`config.mk`:
```
export PLATFORM = ihp-sg13g2
export DESIGN_NAME = rst_sequencer
export DESIGN_NICKNAME = d
export VERILOG_FILES = /design/src/rtl/rst_seq_pkg.sv /design/src/rtl/rst_sequencer_btn_debounce.sv /design/src/rtl/rst_sequencer.sv
export SDC_FILE = /design/constraint.sdc
export NUM_CORES = 1
export LEC_CHECK = 0
export ABC_AREA = 1
export BUFFER_PORTS_ARGS = -buffer_cell sg13g2_buf_1
export CORE_ASPECT_RATIO = 0.75
export CORE_UTILIZATION = 44
export DETAILED_ROUTE_END_ITERATION = 8
export GPL_TIMING_DRIVEN = 0
export PLACE_DENSITY_LB_ADDON = 0.1
export SLEW_MARGIN = 20
export SYNTH_ARGS = -nofsm -noshare
export SYNTH_HDL_FRONTEND = slang
export SYNTH_SLANG_ARGS = --single-unit
```
`constraint.sdc`:
```
create_clock -name clk -period 1 [get_ports clk]
set_clock_uncertainty 0.1 [all_clocks]
set_input_delay 0.05 -clock clk [delete_from_list [all_inputs] [get_ports clk]]
set_output_delay 0.05 -clock clk [all_outputs]
set_load 0.01 [all_outputs]
```
`src/rtl/rst_seq_pkg.sv`:
```
// Shared types for the reset sequencer: FSM states, reset-cause encoding and
// a counter-width helper.
package rst_seq_pkg;

    typedef enum logic [1:0] {
        HOLD  = 2'd0,
        STAGE = 2'd1,
        RUN   = 2'd2
    } rst_state_t;

    typedef enum logic [1:0] {
        CAUSE_POR    = 2'd0,
        CAUSE_BUTTON = 2'd1,
        CAUSE_WDOG   = 2'd2,
        CAUSE_SOFT   = 2'd3
    } rst_cause_t;

    // Counter width for a count of n; never narrower than one bit.
    function automatic int cnt_w(input int n);
        return (n > 1) ? $clog2(n) : 1;
    endfunction

endpackage

```
`src/rtl/rst_sequencer_btn_debounce.sv`:
```
// Push-button conditioner: 2-flop synchronizer, stability counter, debounced
// level and a single-cycle pulse on each accepted press (falling level).
module btn_debounce
    import rst_seq_pkg::*;
#(
    parameter int DEBOUNCE_CYCLES = 1024
) (
    input  logic clk,
    input  logic RST_n,
    input  logic btn_n,
    output logic press
);

    localparam int            CW       = cnt_w(DEBOUNCE_CYCLES);
    localparam logic [CW-1:0] CNT_LAST = CW'(DEBOUNCE_CYCLES - 1);

    logic          sync1_q;
    logic          sync2_q;
    logic [CW-1:0] cnt_q, cnt_d;
    logic          level_q, level_d;
    logic          press_q, press_d;

    // Counter only advances while the synced input disagrees with the accepted
    // level; any agreement restarts the stability window.
    always_comb begin
        cnt_d   = '0;
        level_d = level_q;
        press_d = 1'b0;
        if (sync2_q != level_q) begin
            if (cnt_q == CNT_LAST) begin
                level_d = sync2_q;
                press_d = ~sync2_q;
            end else begin
                cnt_d = cnt_q + 1'b1;
            end
        end
    end

    always_ff @(posedge clk or negedge RST_n) begin
        if (!RST_n) begin
            sync1_q <= 1'b1;
            sync2_q <= 1'b1;
            cnt_q   <= '0;
            level_q <= 1'b1;
            press_q <= 1'b0;
        end else begin
            sync1_q <= btn_n;
            sync2_q <= sync1_q;
            cnt_q   <= cnt_d;
            level_q <= level_d;
            press_q <= press_d;
        end
    end

    assign press = press_q;

endmodule

```
`src/rtl/rst_sequencer.sv`:
```
// Reset generator/sequencer: merges board reset, button, soft request and the
// optional watchdog (macro RST_SEQ_WATCHDOG_EN) into staged domain releases.
module rst_sequencer
    import rst_seq_pkg::*;
#(
    parameter int NUM_DOMAINS     = 3,
    parameter int HOLD_CYCLES     = 16,
    parameter int STAGE_GAP       = 4,
    parameter int DEBOUNCE_CYCLES = 1024,
    parameter int WDOG_CYCLES     = 2**20
) (
    input  logic                   clk,
    input  logic                   RST_n,
    input  logic                   btn_n,
    input  logic                   soft_rst_req,
    input  logic                   wdog_kick,
    output logic [NUM_DOMAINS-1:0] rst_n_out,
    output logic                   rst_busy,
    output logic [1:0]             rst_cause
);

    localparam int            HW        = cnt_w(HOLD_CYCLES);
    localparam int            GW        = cnt_w(STAGE_GAP);
    localparam int            IW        = cnt_w(NUM_DOMAINS);
    localparam logic [HW-1:0] HOLD_LAST = HW'(HOLD_CYCLES - 1);
    localparam logic [GW-1:0] GAP_LAST  = GW'(STAGE_GAP - 1);
    localparam logic [IW-1:0] IDX_LAST  = IW'(NUM_DOMAINS - 1);

    logic                   rel_meta_q;
    logic                   rel_sync_q;
    logic                   btn_press;
    logic                   wdog_evt;

    rst_state_t             state_q, state_d;
    logic [HW-1:0]          hold_cnt_q, hold_cnt_d;
    logic [GW-1:0]          gap_cnt_q, gap_cnt_d;
    logic [IW-1:0]          idx_q, idx_d;
    logic [NUM_DOMAINS-1:0] rst_n_out_q, rst_n_out_d;
    logic                   rst_busy_q, rst_busy_d;
    rst_cause_t             cause_q, cause_d;

    btn_debounce #(
        .DEBOUNCE_CYCLES(DEBOUNCE_CYCLES)
    ) u_btn_debounce (
        .clk   (clk),
        .RST_n (RST_n),
        .btn_n (btn_n),
        .press (btn_press)
    );

    // Release of the board reset is re-timed to clk before the FSM may move.
    always_ff @(posedge clk or negedge RST_n) begin
        if (!RST_n) begin
            rel_meta_q <= 1'b0;
            rel_sync_q <= 1'b0;
        end else begin
            rel_meta_q <= 1'b1;
            rel_sync_q <= rel_meta_q;
        end
    end

`ifdef RST_SEQ_WATCHDOG_EN
    localparam int            WW        = cnt_w(WDOG_CYCLES);
    localparam logic [WW-1:0] WDOG_LAST = WW'(WDOG_CYCLES - 1);

    logic [WW-1:0] wdog_cnt_q, wdog_cnt_d;

    always_comb begin
        wdog_cnt_d = '0;
        if (state_q == RUN && !wdog_kick && wdog_cnt_q != WDOG_LAST)
            wdog_cnt_d = wdog_cnt_q + 1'b1;
    end

    always_ff @(posedge clk or negedge RST_n) begin
        if (!RST_n) wdog_cnt_q <= '0;
        else        wdog_cnt_q <= wdog_cnt_d;
    end

    assign wdog_evt = (state_q == RUN) && (wdog_cnt_q == WDOG_LAST);
`else
    localparam int unused_wdog_cycles = WDOG_CYCLES;
    logic unused_wdog_kick;
    assign unused_wdog_kick = wdog_kick;
    assign wdog_evt         = 1'b0;
`endif

    always_comb begin
        state_d     = state_q;
        hold_cnt_d  = hold_cnt_q;
        gap_cnt_d   = gap_cnt_q;
        idx_d       = idx_q;
        rst_n_out_d = rst_n_out_q;
        rst_busy_d  = rst_busy_q;
        cause_d     = cause_q;
        if (rel_sync_q) begin
            if (btn_press || wdog_evt || soft_rst_req) begin
                // Any event restarts the whole sequence, whatever the state.
                if (btn_press)     cause_d = CAUSE_BUTTON;
                else if (wdog_evt) cause_d = CAUSE_WDOG;
                else               cause_d = CAUSE_SOFT;
                state_d     = HOLD;
                hold_cnt_d  = '0;
                gap_cnt_d   = '0;
                idx_d       = '0;
                rst_n_out_d = '0;
                rst_busy_d  = 1'b1;
            end else begin
                case (state_q)
                    HOLD: begin
                        if (hold_cnt_q == HOLD_LAST) begin
                            hold_cnt_d     = '0;
                            rst_n_out_d[0] = 1'b1;
                            if (NUM_DOMAINS == 1) begin
                                state_d    = RUN;
                                rst_busy_d = 1'b0;
                            end else begin
                                state_d = STAGE;
                                idx_d   = IW'(1);
                            end
                        end else begin
                            hold_cnt_d = hold_cnt_q + 1'b1;
                        end
                    end
                    STAGE: begin
                        if (gap_cnt_q == GAP_LAST) begin
                            gap_cnt_d          = '0;
                            rst_n_out_d[idx_q] = 1'b1;
                            if (idx_q == IDX_LAST) begin
                                state_d    = RUN;
                                rst_busy_d = 1'b0;
                            end else begin
                                idx_d = idx_q + 1'b1;
                            end
                        end else begin
                            gap_cnt_d = gap_cnt_q + 1'b1;
                        end
                    end
                    default: ;
                endcase
            end
        end
    end

    always_ff @(posedge clk or negedge RST_n) begin
        if (!RST_n) begin
            state_q     <= HOLD;
            hold_cnt_q  <= '0;
            gap_cnt_q   <= '0;
            idx_q       <= '0;
            rst_n_out_q <= '0;
            rst_busy_q  <= 1'b1;
            cause_q     <= CAUSE_POR;
        end else begin
            state_q     <= state_d;
            hold_cnt_q  <= hold_cnt_d;
            gap_cnt_q   <= gap_cnt_d;
            idx_q       <= idx_d;
            rst_n_out_q <= rst_n_out_d;
            rst_busy_q  <= rst_busy_d;
            cause_q     <= cause_d;
        end
    end

    assign rst_n_out = rst_n_out_q;
    assign rst_busy  = rst_busy_q;
    assign rst_cause = cause_q;

endmodule

```
==> flow_metrics.tcl, run 1 <==
set metrics [dict create \
    outcome "finished with violations" \
    violations "negative setup slack" \
    cts_buffers 9 \
    rsz0062_at_grt "yes" \
    syn_to_final_growth_pct 21.8 \
    metal4_length_microns 77 \
    holdPathEnd "hold_cnt_q[3]" \
    grt_pass1_vias 1204 \
    drv_fanout 0 \
    r2r_end "rst_n_out[0]" \
    antenna_cells 0 \
    whs_path_depth 5 \
    fin_ws_ps -98.5 \
    taps 0 \
    slew_violations 0 \
    synth_area_leader_cell "dfrbpq_1" \
    clock_latency_ps 220 \
    drt_iter0_drc 65 \
    finalHoldViolCount 0 \
    dr.pass1.iters 4 \
    dp_worst_setup_slack_ps -187 \
    grt_max_degree 9 \
    dp_cells 177 \
    antenna_found_initial 0 \
    finalCritPeriodShare_pct 110 \
    portBuffers 9 \
    cp.arrival_ps 1100 \
    clock_sinks 32 \
    drtAntennaViolNets 0 \
    grtUsageTotal_pct 5.02 \
    wl_microns 4150 \
    yosys_most_used_dff "dfrbpq_1" \
    final_cell_count_no_fill 216 \
    cts_root_buf "buf_4" \
    tightest_slew_ps 240 \
    finalCriticalPeriod_ps 1100 \
    gr-total-overflow 0 \
    gp_congestion 0.454 \
    wl_per_cell_microns 19.2 \
    end_kind "flip-flop" \
    hold_class "primary input to flip-flop" \
    h-tree-depth 3 \
    cp_max_fo 5 \
    cap_violations 0 \
    dieArea_sq_mm 0.0125 \
    rows 17 \
    cts_tree "done" \
    ir_drop_mv 9.02 \
    fin_nets 216 \
    metal2_length_microns 2250 \
    synth.avg_cell_area_sq_um 16.0 \
    grt_pass1_wl_microns 6830 \
    core_sq_mm 0.00564 \
    drc_errors 0 \
    synthTopCellsByArea "dfrbpq_1, inv_1, nor2_1" \
    power.leakage_uw 0.167 \
    clockBufferDepth 2 \
    ys_seq_elements 32 \
    ys_seq_area_share_pct 60.5 \
    critical_path_class "flip-flop to flip-flop" \
    metal3_length_microns 1830 \
    worstHoldStart "soft_rst_req" \
    power_density_mw_per_mm2 1050 \
    fmax_mhz 910 \
    synth_top_area_share_pct 60.5 \
    routed_via_density 5.41 \
    synth_cell_types 19 \
    r2r_start "hold_cnt_q[0]" \
    start_kind "flip-flop" \
    synth_cells 162 \
    io_pins 11 \
    via_count 1168 \
    cp_data_required_time_ps 1000 \
    synthesis.area_sq_mm 0.00259 \
    synth_warnings 1 \
    start_util_pct 45.9 \
    path_clk_slew_ps 40 \
    setup_viol 11 \
    hpwl_microns 2690 \
    drive_above_1_share_pct 19.9 \
    die_x_microns 124 \
    reg2reg_depth 9 \
    synth_fp_nets 167 \
    power.total_uw 3310 \
    die_h_microns 101 \
    r2r_slack_ps -100 \
    max-slew-margin-rel_pct 90.4 \
]
==> cell usage in the layout, fill, tap and decap left out, drive strengths merged, types with 3 or more instances in the layout <==
master  instances
buf            52
inv            33
dfrbpq         32
nor2           25
nand2          23
a21oi          12
nor3           12
nand3           8
nand2b          4
nand4           3
o21ai           3
==> worst max path at each step <==
| stage | start | endpoint | slack, ps |
|---|---|---|---|
| after global routing | u_btn_debounce.press | state_q[0] | -190 |
| after global placement | RST_n | u_btn_debounce.cnt_q[3] | -170 |
| after detailed placement | u_btn_debounce.cnt_q[1] | u_btn_debounce.level_q | -190 |
| final | hold_cnt_q[0] | rst_n_out[0] | -100 |
| after CTS | u_btn_debounce.cnt_q[1] | u_btn_debounce.level_q | -180 |
| after floorplan | u_btn_debounce.cnt_q[0] | u_btn_debounce.level_q | -20 |
==> layout make-up <==
cell class                 count  area [sq um]
fill                         329          2490
sequential                    32          1580
multi-input combinational     96           902
timing repair buffer          38           301
inverter                      33           185
clock buffer                  16           181
tie                            1          7.26
==> cell families (layout without fill, tap and decap cells) <==
| kind of cell | Yosys count | count (layout) | synth area share [%] |
|---|---|---|---|
| AOI/OAI and AO/OA | 17 | 17 | 6.24 |
| xor gates and xnor gates | 1 | 1 | 0.561 |
| buffers and inverters | 33 | 87 | 6.94 |
| DFF | 32 | 32 | 60.5 |
| other | 1 | 1 | 0.280 |
| and+or+nand+nor | 78 | 78 | 25.4 |
==> repair_timing <==
action                                  4_1_cts  5_1_grt
endpoints found under the hold margin         1        1
setup buffers                                15        6
endpoints found under the setup margin       18       23
cloned                                        0        0
gates resized for setup                      11       15
pin swaps                                    11       10
hold buffers                                  1        1
==> cells in the mapped netlist, types with 2 or more instances <==
cell type and n:
a21oi_1 12, o21ai_1 3, nand4_1 3, dfrbpq_1 32, nor2b_1 2, nand3_1 8, nor2_1 23, nand2_1 21
inv_1 33, nand2b_1 4, nor3_2 2, nor2_2 2, nand2_2 2, nor3_1 10
==> routing by layer <==
| metal | GRT usage (%) | part of all wire (%) | vias to the layer above |
|---|---|---|---|
| Metal1 | - | - | 638 |
| Metal5 | 0 | 0 | - |
| Metal2 | 12.7 | 54 | 516 |
| Metal4 | 0.149 | 1.9 | 0 |
| Metal3 | 7.86 | 44 | 14 |
==> power by group <==
part / internal (uW) / switching (uW)
combinational: 206 / 305
clock: 407 / 308
sequential: 2000 / 80.9
total: 2620 / 694
==> worst max-delay path, cell delays in order, from the launching register on <==
cell	delay (ps)
dfrbpq_1	210
nand2_2	70
nor2_2	100
nand2_1	70
a22oi_1	80
buf_2	120
nand2_2	90
nor2_2	60
nor2_1	40
nor2_1	40
==> flip-flops by register name, summed over array words and instances, names as in the netlist <==
signal and flops:
gap_cnt_q 2, hold_cnt_q 4, idx_q 2, rel_meta_q 1
rel_sync_q 1, rst_busy 1, rst_cause 2, rst_n_out 3
state_q 2, u_btn_debounce.cnt_q 10, u_btn_debounce.level_q 1, u_btn_debounce.press 1
u_btn_debounce.sync1_q 1, u_btn_debounce.sync2_q 1
==> through the flow <==
stage / utilization, % / setup TNS, ps / instance area [sq um] / hold WS [ps]
2_1_floorplan: - / -43.8 / 2590 / 0.838
3_3_place_gp: 47.1 / -6680 / 2660 / 60.8
5_1_grt: 55.9 / -2310 / 3150 / 80.8
6_report: 55.9 / -825 / 3150 / 55.3
3_5_place_dp: 47.8 / -1870 / 2700 / 62.5
4_1_cts: 54.0 / -897 / 3050 / 0.406
(Power assumes the default switching activity.)
==> run 2, diff against run 1 <==
- PLACE_DENSITY: not set -> 0.64
- PLACE_DENSITY_LB_ADDON: 0.1 -> not set
==> run 2 against run 1 <==
  * The run still ends with negative setup slack unresolved
  * Maximum frequency shrank 5.3%
  * Non-clock buffer count grew 10
  * Setup slack lost 61 ps
  * Die area is the same
  * Critical path depth shrank 2
  * Largest power group unchanged
  * Highest routed layer is now Metal5
==> flow_metrics.tcl, run 2 (synthesized netlist as in run 1, its figures left out) <==
set metrics [dict create \
    outcome "finished with violations" \
    violations "negative setup slack" \
    nFillCells 307 \
    finalHoldViolCount 0 \
    rsz0062_at_grt "yes" \
    largest_register_ffs 10 \
    cts_tree "done" \
    dp_cells 177 \
    final_common_cell "buf_1" \
    path_clk_slew_ps 40 \
    portBuffers 9 \
    dr.pass1.iters 4 \
    hpwl_microns 2720 \
    drive_above_1_share_pct 23.5 \
    cp_data_required_time_ps 1000 \
    h-tree-depth 3 \
    core_sq_mm 0.00564 \
    cts_buffers 9 \
    metal3_length_microns 1780 \
    metal4_length_microns 155 \
    grt_pass1_wl_microns 6830 \
    finalCritPeriodShare_pct 116 \
    wl_microns 4310 \
    groute.layer.metal4.usage_pct 0.260 \
    rows 17 \
    drv_fanout 0 \
    regArea_sq_mm 0.00157 \
    grt_max_degree 9 \
    drc_errors 0 \
    end_kind "flip-flop" \
    setup_tns_ps -980 \
    cp_max_fo 4 \
    grt_pass1_vias 1187 \
    top_usage_layer "Metal2" \
    fin_nets 226 \
    slew_violations 0 \
    grt_use_metal2_pct 12.8 \
    clockBufferDepth 2 \
    max_stage_delay_ps 190 \
    start_kind "flip-flop" \
    crit_path_top_delay_cell "dfrbpq_2" \
    mostFrequentLayoutCells "buf_1, dfrbpq_1, inv_1" \
    power_density_mw_per_mm2 1030 \
    r2r_end "u_btn_debounce.level_q" \
    clock_latency_ps 220 \
    gp_congestion 0.455 \
    critical_path_class "flip-flop to flip-flop" \
    cts_root_buf "buf_4" \
    use_metal3_pct 7.44 \
    die_x_microns 124 \
    r2r_slack_ps -160 \
    power.total_uw 3350 \
    final_util_pct 57.6 \
    metal2_length_microns 2370 \
    finalCriticalPeriod_ps 1160 \
    cp_cell_sequence "nand2_2 > nor3_2 > nand3_1 > nor3_2 > nand3_1 > nand2_1 > nand2_2" \
    wl_per_cell_microns 19.1 \
    routed_via_density 5.43 \
    fin_ws_ps -160 \
    via_count 1227 \
    largest-register "u_btn_debounce.cnt_q" \
    setup_viol 11 \
    reg2reg_depth 7 \
    drt_iter0_drc 33 \
    final_cell_count_no_fill 226 \
    dieArea_sq_mm 0.0125 \
    cp.arrival_ps 1160 \
    r2r_start "u_btn_debounce.cnt_q[1]" \
    antenna_cells 0 \
    clock_sinks 32 \
    ir_drop_mv 6.93 \
    fmax_mhz 862 \
    cap_violations 0 \
    die_h_microns 101 \
    syn_to_final_growth_pct 25.6 \
    drtAntennaViolNets 0 \
    hold_class "primary input to async pin" \
    antenna_found_initial 0 \
    grtUsageTotal_pct 4.94 \
    io_pins 11 \
    start_util_pct 45.9 \
    max-slew-margin-rel_pct 91.0 \
    taps 0 \
    power.leakage_uw 0.164 \
    gr-total-overflow 0 \
    multiInputGateArea_sq_um 933 \
    tightest_slew_ps 227 \
]
run 2: cell count changes in the layout (fill, tap and decap cells not counted), moves of 2 or more:
cell / delta
dfrbpq_1: +2
nor2_2: +3
buf_2: +2
inv_2: +3
dfrbpq_2: -2
buf_1: +9
nor2_1: -3
inv_1: -3
run 2: how the worst max path moves through the flow:
stage                                    to                    start  slack [ps]  cells past startpoint
floorplan            u_btn_debounce.level_q  u_btn_debounce.cnt_q[0]         -20                      7
global placement    u_btn_debounce.cnt_q[4]                    RST_n        -160                      1
detailed placement   u_btn_debounce.level_q  u_btn_debounce.cnt_q[0]        -210                      6
CTS                  u_btn_debounce.level_q  u_btn_debounce.cnt_q[0]        -170                      7
global route         u_btn_debounce.level_q  u_btn_debounce.cnt_q[1]        -270                      7
finish               u_btn_debounce.level_q  u_btn_debounce.cnt_q[1]        -160                      7
run 2: critical path, delay by kind of cell, from the launching register on:
family,cells,cell delay [ps]
DFF,1,190
and+or+nand+nor,7,750
run 2: where the power goes:
part | total (uW) | internal [uW] | switching [uW]
registers | 2090 | 2000 | 90.1
logic | 546 | 224 | 322
clock network | 711 | 407 | 304
run 2: repair_timing:
item,in CTS,in global routing
setup buffers,20,14
hold buffers,1,0
cloned,0,0
endpoints found under the hold margin,1,0
setup endpoints to repair,17,23
pin swaps,12,17
resized for setup,16,21
run 2: layer usage:
metal | share of wire (%) | vias to the layer above
Metal4 | 3.6 | 2
Metal3 | 41 | 42
Metal5 | 0.023 | -
Metal2 | 55 | 526
Metal1 | - | 657
run 2: area by class of cell:
cell class	count	share of cell area [%]
clock buffer	16	5.58
tie	1	0.223
timing repair buffer	48	11.3
inverter	33	5.86
multi-input combinational	96	28.7
sequential	32	48.4
run 2: stage by stage:
| step | area, sq um | setup WS (ps) | hold WS (ps) |
|---|---|---|---|
| 6_report | 3250 | -160 | 55.4 |
| 5_1_grt | 3250 | -274 | 66.2 |
| 4_1_cts | 3090 | -170 | 59.8 |
| 3_5_place_dp | 2700 | -207 | 61.0 |
| 3_3_place_gp | 2660 | -165 | 60.1 |
| 2_1_floorplan | 2590 | -18.9 | 0.838 |
